**src/rtl/taglist_pkg.sv**
```systemverilog
// Shared taglist definitions: entry field positions and player state encoding.
// Both the taglist generator and any taglist reader import this package.
package taglist_pkg;

    localparam int TL_RSVD_HI  = 31;
    localparam int TL_RSVD_LO  = 28;
    localparam int TL_SEQ_HI   = 27;
    localparam int TL_SEQ_LO   = 21;
    localparam int TL_FIRST_HI = 20;
    localparam int TL_FIRST_LO = 11;
    localparam int TL_LAST_HI  = 10;
    localparam int TL_LAST_LO  = 1;
    localparam int TL_END_BIT  = 0;

    typedef enum logic [2:0] {
        ST_IDLE,
        ST_RD,
        ST_WAIT,
        ST_CHECK,
        ST_PLAY,
        ST_FIN
    } tl_state_e;

endpackage

```
**src/rtl/taglist_entry_check.sv**
```systemverilog
// Combinational unpack of one taglist entry plus its validity check against
// the sequence number the reader asked for.
module taglist_entry_check
    import taglist_pkg::*;
#(
    parameter int SEQ_W  = 7,
    parameter int ADDR_W = 10
) (
    input  logic [31:0]       entry_i,
    input  logic [SEQ_W-1:0]  exp_seq_i,
    output logic [ADDR_W-1:0] first_o,
    output logic [ADDR_W-1:0] last_o,
    output logic              end_rom_o,
    output logic              ok_o
);

    logic [TL_RSVD_HI-TL_RSVD_LO:0] rsvd;
    logic [TL_SEQ_HI-TL_SEQ_LO:0]   seq;

    always_comb begin
        rsvd      = entry_i[TL_RSVD_HI:TL_RSVD_LO];
        seq       = entry_i[TL_SEQ_HI:TL_SEQ_LO];
        first_o   = entry_i[TL_FIRST_HI:TL_FIRST_LO];
        last_o    = entry_i[TL_LAST_HI:TL_LAST_LO];
        end_rom_o = entry_i[TL_END_BIT];
        // An empty range (first > last) is malformed, not a zero-length play.
        ok_o      = (rsvd == '0) && (seq == exp_seq_i) && (first_o <= last_o);
    end

endmodule

```
**src/rtl/taglist_seq_player.sv**
```systemverilog
// Taglist playback controller: fetches and validates one taglist entry, then
// walks the sample ROM address from first to last under valid/ready flow control.
module taglist_seq_player
    import taglist_pkg::*;
#(
    parameter int SEQ_W   = 7,
    parameter int ADDR_W  = 10,
    parameter int RAM_LAT = 1
) (
    input  logic              clk_1KHz,
    input  logic              reset,
    input  logic              start,
    input  logic [SEQ_W-1:0]  seq_req,
    input  logic              abort,
    output logic              ram_rd_en,
    output logic [SEQ_W-1:0]  ram_addr,
    input  logic [31:0]       ram_data,
    output logic [ADDR_W-1:0] rom_addr,
    output logic              rom_valid,
    input  logic              rom_ready,
    output logic              busy,
    output logic              done,
    output logic              err,
    output logic              last_rom
);

    tl_state_e         state_q;
    logic [1:0]        wait_q;
    logic [ADDR_W-1:0] last_q;

    logic [ADDR_W-1:0] ent_first;
    logic [ADDR_W-1:0] ent_last;
    logic              ent_end;
    logic              ent_ok;

    // ram_data is valid during CHECK; ram_addr still holds the captured seq_req.
    taglist_entry_check #(
        .SEQ_W  (SEQ_W),
        .ADDR_W (ADDR_W)
    ) u_check (
        .entry_i   (ram_data),
        .exp_seq_i (ram_addr),
        .first_o   (ent_first),
        .last_o    (ent_last),
        .end_rom_o (ent_end),
        .ok_o      (ent_ok)
    );

    always_ff @(posedge clk_1KHz) begin
        if (reset) begin
            state_q   <= ST_IDLE;
            wait_q    <= '0;
            last_q    <= '0;
            ram_rd_en <= 1'b0;
            ram_addr  <= '0;
            rom_addr  <= '0;
            rom_valid <= 1'b0;
            busy      <= 1'b0;
            done      <= 1'b0;
            err       <= 1'b0;
            last_rom  <= 1'b0;
        end else begin
            ram_rd_en <= 1'b0;
            done      <= 1'b0;
            err       <= 1'b0;
            if (state_q != ST_IDLE && abort) begin
                state_q   <= ST_IDLE;
                rom_valid <= 1'b0;
                busy      <= 1'b0;
            end else begin
                case (state_q)
                    ST_IDLE: begin
                        if (start && !abort) begin
                            ram_addr  <= seq_req;
                            ram_rd_en <= 1'b1;
                            busy      <= 1'b1;
                            last_rom  <= 1'b0;
                            wait_q    <= 2'd1;
                            state_q   <= ST_RD;
                        end
                    end
                    // wait_q counts cycles since the read strobe was issued.
                    ST_RD, ST_WAIT: begin
                        if (wait_q == 2'(RAM_LAT)) begin
                            state_q <= ST_CHECK;
                        end else begin
                            wait_q  <= wait_q + 2'd1;
                            state_q <= ST_WAIT;
                        end
                    end
                    ST_CHECK: begin
                        if (ent_ok) begin
                            rom_addr  <= ent_first;
                            rom_valid <= 1'b1;
                            last_rom  <= ent_end;
                            last_q    <= ent_last;
                            state_q   <= ST_PLAY;
                        end else begin
                            err     <= 1'b1;
                            busy    <= 1'b0;
                            state_q <= ST_IDLE;
                        end
                    end
                    // Termination is by compare against last, so 1023 never wraps.
                    ST_PLAY: begin
                        if (rom_ready) begin
                            if (rom_addr == last_q) begin
                                rom_valid <= 1'b0;
                                done      <= 1'b1;
                                busy      <= 1'b0;
                                state_q   <= ST_FIN;
                            end else begin
                                rom_addr <= rom_addr + ADDR_W'(1);
                            end
                        end
                    end
                    ST_FIN:  state_q <= ST_IDLE;
                    default: state_q <= ST_IDLE;
                endcase
            end
        end
    end

endmodule

```
**config.mk**
```make
export PLATFORM = asap7
export DESIGN_NAME = taglist_seq_player
export DESIGN_NICKNAME = d
export VERILOG_FILES = /design/src/rtl/taglist_pkg.sv /design/src/rtl/taglist_entry_check.sv /design/src/rtl/taglist_seq_player.sv
export SDC_FILE = /design/constraint.sdc
export NUM_CORES = 1
export LEC_CHECK = 0
export ABC_CLOCK_PERIOD_IN_PS = 430
export BUFFER_PORTS_ARGS = -buffer_cell BUFx2_ASAP7_75t_R
export CORE_MARGIN = 3
export CORE_UTILIZATION = 55
export CORNER = TC
export CTS_CLUSTER_DIAMETER = 8
export DETAILED_ROUTE_END_ITERATION = 8
export PLACE_DENSITY = 0.91
export SYNTH_ARGS = -nofsm -noshare
export SYNTH_HDL_FRONTEND = slang
export SYNTH_SLANG_ARGS = --single-unit
```
**constraint.sdc**
```tcl
# times in ps, capacitances in fF
create_clock -name clk_1KHz -period 430 [get_ports clk_1KHz]
set_input_delay 43 -clock clk_1KHz [delete_from_list [all_inputs] [get_ports clk_1KHz]]
set_output_delay 43 -clock clk_1KHz [all_outputs]
set_load 2 [all_outputs]
```
==> results of run 1 <==
==> routing by layer <==
layer | vias to the layer above | share of wire | track usage
M4 | 30 | 0.16 | 0.0331
M5 | 0 | 0.063 | 0.0246
M1 | 1125 | - | -
M3 | 181 | 0.43 | 0.0944
M2 | 1508 | 0.35 | 0.109
M6 | 0 | 0 | 0
M7 | - | 0 | 0
==> state kept, by name (all words and copies together), names as in the netlist <==
register   cells
state_q        3
wait_q         2
rom_addr      10
ram_addr       7
ram_rd_en      1
last_q        10
done           1
rom_valid      1
busy           1
err            1
last_rom       1
==> layout by cell type, fill, tap and decap left out, types with 6 or more instances in the layout <==
cell | Yosys | final
AND2x2 | 15 | 15
OR3x1 | 13 | 13
XOR2x2 | 7 | 7
AO32x1 | 11 | 11
XNOR2x2 | 15 | 15
OA21x2 | 6 | 6
AO21x1 | 18 | 18
AND4x1 | 8 | 8
AND3x1 | 9 | 9
NOR2x1 | 15 | 15
OA211x2 | 21 | 21
NAND2x1 | 18 | 18
DFFHQNx1 | 38 | 38
BUFx2 | 10 | 71
INVx1 | 47 | 47
==> worst max-delay path, cell delays in order, from the launching register on <==
cell	delay, ps
DFFHQNx1	84
XNOR2x2	39
AND4x1	32
AND4x1	40
NOR2x1	15
AOI22x1	62
OA31x2	51
OA21x2	21
==> metrics by stage <==
step | hold slack, ps | power, mW
after detailed placement | 63.1 | 0.163
final | 8.94 | 0.228
after global routing | 7.28 | 0.233
after global placement | 62.1 | 0.162
after floorplan | 58.7 | 0.149
after CTS | 8.86 | 0.227
==> kinds of logic (layout without fill, tap and decap cells) <==
family                   count (synthesis)  in the layout  share of synthesized area
buffers and inverters                   60            123                     0.0877
AND/OR/NAND/NOR                         91             91                      0.238
adder cells (fa/ha/maj)                  1              1                    0.00364
flip-flops                              38             38                      0.307
AO/OA/AOI/OAI                           75             75                      0.246
XOR/XNOR                                26             26                      0.117
==> path summary, 6_finish.rpt <==
| path | endpoint | slack (ps) | cells past startpoint |
|---|---|---|---|
| worst max-delay path | rom_addr[9] | 74 | 7 |
| worst min-delay path | last_rom | 9 | 2 |
| worst max register to register | rom_addr[9] | 74 | 7 |
| worst min register to register | busy | 62 | 1 |
==> area by class of cell <==
type,instances,area [µm²],area share
Sequential cell,38,11.1,0.261
Inverter,47,2.06,0.0484
Multi-Input combinational cell,193,21.8,0.514
Clock buffer,7,0.773,0.0182
Timing Repair Buffer,68,4.99,0.117
Tap cell,58,1.69,0.0398
Clock inverter,1,0.0729,0.00172
==> power groups by stage <==
stage | logic, mW | clock network (mW) | registers, mW
floorplan | 0.0347 | 0 | 0.114
global placement | 0.0476 | 0 | 0.115
detailed placement | 0.0483 | 0 | 0.115
CTS | 0.0484 | 0.0691 | 0.110
global route | 0.0506 | 0.0719 | 0.110
finish | 0.0483 | 0.0695 | 0.110
==> flow_summary.toml, run 1 <==
[logic_synthesis]
synth_area_um2 = 36.1
synth_top_flop_cell = "DFFHQNx1"
synth_warnings = 1
synth_top_area_share = 0.307
ys_seq_area_frac = 0.307
yosys-top-cells-area = "DFFHQNx1 (31%), OA211x2 (6.8%), XNOR2x2 (6.7%)"
ys_types = 35
synth_top_area_cell = "DFFHQNx1"
netlist_instances = 291
yosysMostFrequentCell = "INVx1"
postSynthAreaPerCell_um2 = 0.124
synth-seq-cells = 38
async_reset_ff_frac = 0
synth_nets = 335
netlist_top_cells_count = "INVx1 (47), DFFHQNx1 (38), OA211x2 (21), AO21x1 (18), NAND2x1 (18)"

[grt]
grt_pass1_vias = 2608
grt_max_degree = 21
overflow = 0
grt_util_all_layers = 0.0531
grt_first_pass_wirelength_um = 1340

[worst_setup_path]
cp_max_fo = 13
cp.arrival_ps = 401
crit_start = "rom_addr[1]"
crit_required_ps = 475
critPathKind = "flip-flop to flip-flop"
endpoint_kind = "flip-flop"
r2r-start = "rom_addr[1]"
cp-start-kind = "flip-flop"

[sta]
max_freq_ghz = 2.81
totalNegativeSetupSlack_ps = 0
worst_slew_pin_slew_ps = 121
finalCriticalPeriod_ps = 356
relSlewSlack = 0.622
setup_viol = 0
setup_slack_ps = 73.6
maxSlewViolCount = 0
timing.final.crit_share = 0.829
rsz0062_at_grt = "false"
hold_viol = 0
fin_worst_skew_ps = 5.42

[clock_network]
cts_made_buffers = 5
cts-root-buf = "BUFx2"
cts.clk_slew.worst_paths_ps = 39
insertion_delay_ps = 56
ctsHoldBuffers = 0
clock_sinks = 38
cts.path.max_buffers = 2
cts-resized-gates = 0
cts_setup_buffers = 0
tritoncts = "built"
cts_max_level = 2

[power]
p_per_area_nw_per_um2 = 5360
ir_worst_vdd_mv = 1.59
p_int_mw = 0.165
cellLeakagePower_nw = 38.1
clkPwrFrac = 0.305
p_comb_frac = 0.212
sw_frac_of_total = 0.276
p_seq_frac = 0.483
p_sw_mw = 0.0629

[die]
coreArea_um2 = 63.0
start_util = 0.572
die_h_um = 14.1
rows = 29
ioPinCount = 67
die_area_um2 = 199
dieWidth_um = 14.1

[placed_design]
dp_slack_ps = 37.6
place_inst = 404
gp_congestion = 0.538
dp_hpwl_um = 729
portBuffers = 66
dpl_cell_area_um2 = 41.6

[routing]
viasPerCell = 6.90
drc = 0
ant_nets = 0
drt_iter0_drc = 59
wl_m2_um = 313
wl_per_cell_um = 2.17
wl_um = 896
dr_total_vias = 2844
dr_wl_m4_um = 141
dr.pass1.iters = 3
wl_m3_um = 385

[finish]
antenna-diode-count = 0
instances_no_fill = 412
drive_gt1_frac = 0.429
fin_nets = 397
layout-area-overhead-vs-synth_pct = 17.8
fin_util = 0.674
fillCellCount = 336
design_area_um2 = 42.5

[status]
status = "completed"

[job]
max_cap_viol_count = 0

[hold_path]
hold_class = "input pin to flip-flop"
hold_start = "reset"
Power figures use the tool's default switching activity.
==> run 2, diff against run 1 <==
--- a/config.mk
+++ b/config.mk
@@ -5,14 +5,15 @@
 export SDC_FILE = /design/constraint.sdc
 export NUM_CORES = 1
 export LEC_CHECK = 0
-export ABC_CLOCK_PERIOD_IN_PS = 430
+export ABC_AREA = 1
+export ABC_CLOCK_PERIOD_IN_PS = 320
 export BUFFER_PORTS_ARGS = -buffer_cell BUFx2_ASAP7_75t_R
 export CORE_MARGIN = 3
-export CORE_UTILIZATION = 55
+export CORE_UTILIZATION = 51
 export CORNER = TC
 export CTS_CLUSTER_DIAMETER = 8
 export DETAILED_ROUTE_END_ITERATION = 8
-export PLACE_DENSITY = 0.91
+export PLACE_DENSITY = 0.88
 export SYNTH_ARGS = -nofsm -noshare
 export SYNTH_HDL_FRONTEND = slang
 export SYNTH_SLANG_ARGS = --single-unit
==> constraint.sdc (replaced) <==
# times in ps, capacitances in fF
create_clock -name clk_1KHz -period 320 [get_ports clk_1KHz]
set_input_delay 32 -clock clk_1KHz [delete_from_list [all_inputs] [get_ports clk_1KHz]]
set_output_delay 32 -clock clk_1KHz [all_outputs]
set_load 2 [all_outputs]
==> flow_summary.toml, run 2 <==
[logic_synthesis]
synth-seq-cells = 38
netlist_instances = 356
synth_top_flop_cell = "DFFHQNx1"
synth_warnings = 1
async_reset_ff_frac = 0
synth_top_area_cell = "DFFHQNx1"
netlist_top_cells_count = "INVx1 (47), DFFHQNx1 (38), NOR2x1 (29), AO21x1 (28), AOI21x1 (28)"
ys_seq_area_frac = 0.254
yosys-top-cells-area = "DFFHQNx1 (25%), XOR2x2 (8.8%), AOI21x1 (7.5%)"
ys_types = 35
yosysMostFrequentCell = "INVx1"
synth_nets = 400
synth_top_area_share = 0.254
synth_area_um2 = 43.6
postSynthAreaPerCell_um2 = 0.122

[worst_setup_path]
endpoint_kind = "flip-flop"
critPathKind = "flip-flop to flip-flop"
cp.arrival_ps = 346
crit_required_ps = 359
cp_max_fo = 4
cp-start-kind = "flip-flop"
r2r_slack_ps = 12

[clock_network]
insertion_delay_ps = 55
ctsHoldBuffers = 8
cts_setup_buffers = 0
cts-root-buf = "BUFx2"
cts-resized-gates = 0
cts_made_buffers = 5
tritoncts = "built"
clock_sinks = 38
cts.clk_slew.worst_paths_ps = 37
cts.path.max_buffers = 2
cts_max_level = 2

[grt]
grt_max_degree = 23
use_m2 = 0.104
overflow = 0
grtUsagem4 = 0.0182
top_usage_layer = "M2"
grt_first_pass_wirelength_um = 1530
grt_pass1_vias = 3115
grtUsagem3 = 0.0930
grt_util_all_layers = 0.0506

[sta]
maxSlewViolCount = 0
worst_slew_pin_slew_ps = 109
max_freq_ghz = 3.25
fin_worst_skew_ps = 5.03
relSlewSlack = 0.659
rsz0062_at_grt = "false"
timing.final.crit_share = 0.962
finalCriticalPeriod_ps = 308
totalNegativeSetupSlack_ps = 0
hold_viol = 0
whs_ps = 3.59
setup_viol = 0

[status]
status = "completed"

[routing]
wl_m2_um = 358
dr_total_vias = 3212
dr.pass1.iters = 3
drt_iter0_drc = 63
viasPerCell = 6.48
ant_nets = 0
wl_m3_um = 428
dr_wl_m4_um = 99
wl_um = 988
wl_per_cell_um = 1.99
drc = 0

[job]
max_cap_viol_count = 0

[power]
clkPwrFrac = 0.196
p_seq_frac = 0.426
sw_frac_of_total = 0.358
p_per_area_nw_per_um2 = 7420
p_int_mw = 0.242
p_sw_mw = 0.135
p_comb_frac = 0.378
finalPower_mw = 0.377
cellLeakagePower_nw = 45.1
ir_worst_vdd_mv = 2.20

[finish]
layout-area-overhead-vs-synth_pct = 16.5
layout_common_cells = "BUFx2 (79), INVx1 (47), DFFHQNx1 (38), NOR2x1 (29)"
antenna-diode-count = 0
reg_top3 = "last_q (10), rom_addr (10), ram_addr (7)"
register_area_um2 = 11.1
fin_nets = 473
fillCellCount = 380
mostFrequentLayoutCell = "BUFx2"
fin_util = 0.620
drive_gt1_frac = 0.416
multi_input_area_um2 = 28.6

[die]
dieWidth_um = 15.2
ioPinCount = 67
rows = 33
start_util = 0.533
die_area_um2 = 232
coreArea_um2 = 81.8
die_h_um = 15.2

[placed_design]
dp_hpwl_um = 813
gp_congestion = 0.551
portBuffers = 66

[hold_path]
hold_class = "input pin to flip-flop"
run 2: cell types whose count changed after synthesis, sizes merged, moves of 9 or more:
cell	delta
OAI21	+19
NAND3	+12
NOR2	+16
OA211	-20
AO21	+10
OA21	+10
INV	+9
NAND2	+11
XOR2	+18
AOI21	+24
OR3	-12
AO32	-11
run 2: cell families (layout without fill, tap and decap cells):
| logic type | Yosys count | in the layout | synth area share |
|---|---|---|---|
| AO/OA/AOI/OAI | 99 | 99 | 0.245 |
| buffers and inverters | 70 | 144 | 0.0893 |
| XOR/XNOR | 41 | 41 | 0.151 |
| flip-flops | 38 | 38 | 0.254 |
| adder cells (fa/ha/maj) | 2 | 2 | 0.00602 |
| AND/OR/NAND/NOR | 106 | 106 | 0.254 |
run 2: stage by stage:
step	worst slack [ps]	cells	cell area, µm²
2_1_floorplan	23.4	356	43.6
3_3_place_gp	21.4	480	49.5
3_5_place_dp	18.6	480	49.5
4_1_cts	16.2	496	50.8
5_1_grt	0.754	496	50.8
6_report	12.3	496	50.8
run 2: routing by layer:
metal  up-vias  part of all wire
M7           -                 0
M6           0                 0
M5           0              0.10
M4          57              0.10
M3         163              0.43
M2        1700              0.36
M1        1292                 -
run 2: layout make-up:
class | count | area share
inverter | 56 | 0.0511
clock buffer | 6 | 0.00948
clock inverter | 2 | 0.00287
tap | 66 | 0.0379
multi-input combinational | 248 | 0.564
timing repair buffer | 80 | 0.117
sequential | 38 | 0.218
run 2: power by group through the flow:
| stage | clock (mW) | sequential (mW) | combinational (mW) |
|---|---|---|---|
| global route | 0.0782 | 0.161 | 0.149 |
| floorplan | 0 | 0.166 | 0.112 |
| CTS | 0.0736 | 0.161 | 0.143 |
| finish | 0.0739 | 0.161 | 0.142 |
| global placement | 0 | 0.167 | 0.139 |
| detailed placement | 0 | 0.167 | 0.140 |
run 2: path summary, 6_finish.rpt:
| check | from | depth (start not counted) | endpoint |
|---|---|---|---|
| min reg2reg | rom_valid | 1 | rom_valid |
| min | ram_data[2] | 3 | last_q[1] |
| max reg2reg | rom_addr[2] | 11 | rom_addr[9] |
| max | rom_addr[2] | 11 | rom_addr[9] |
run 2: critical path, cell delays in order, from the launching register on:
cell,delay [ps]
DFFHQNx1,66
INVx2,18
NAND2x1,25
NOR2x1,20
NAND2x1,22
NOR2x1,25
NAND3x1,27
NOR2x1,16
XOR2x2,31
OAI21x1,14
NAND2x1,12
AOI21x1,15
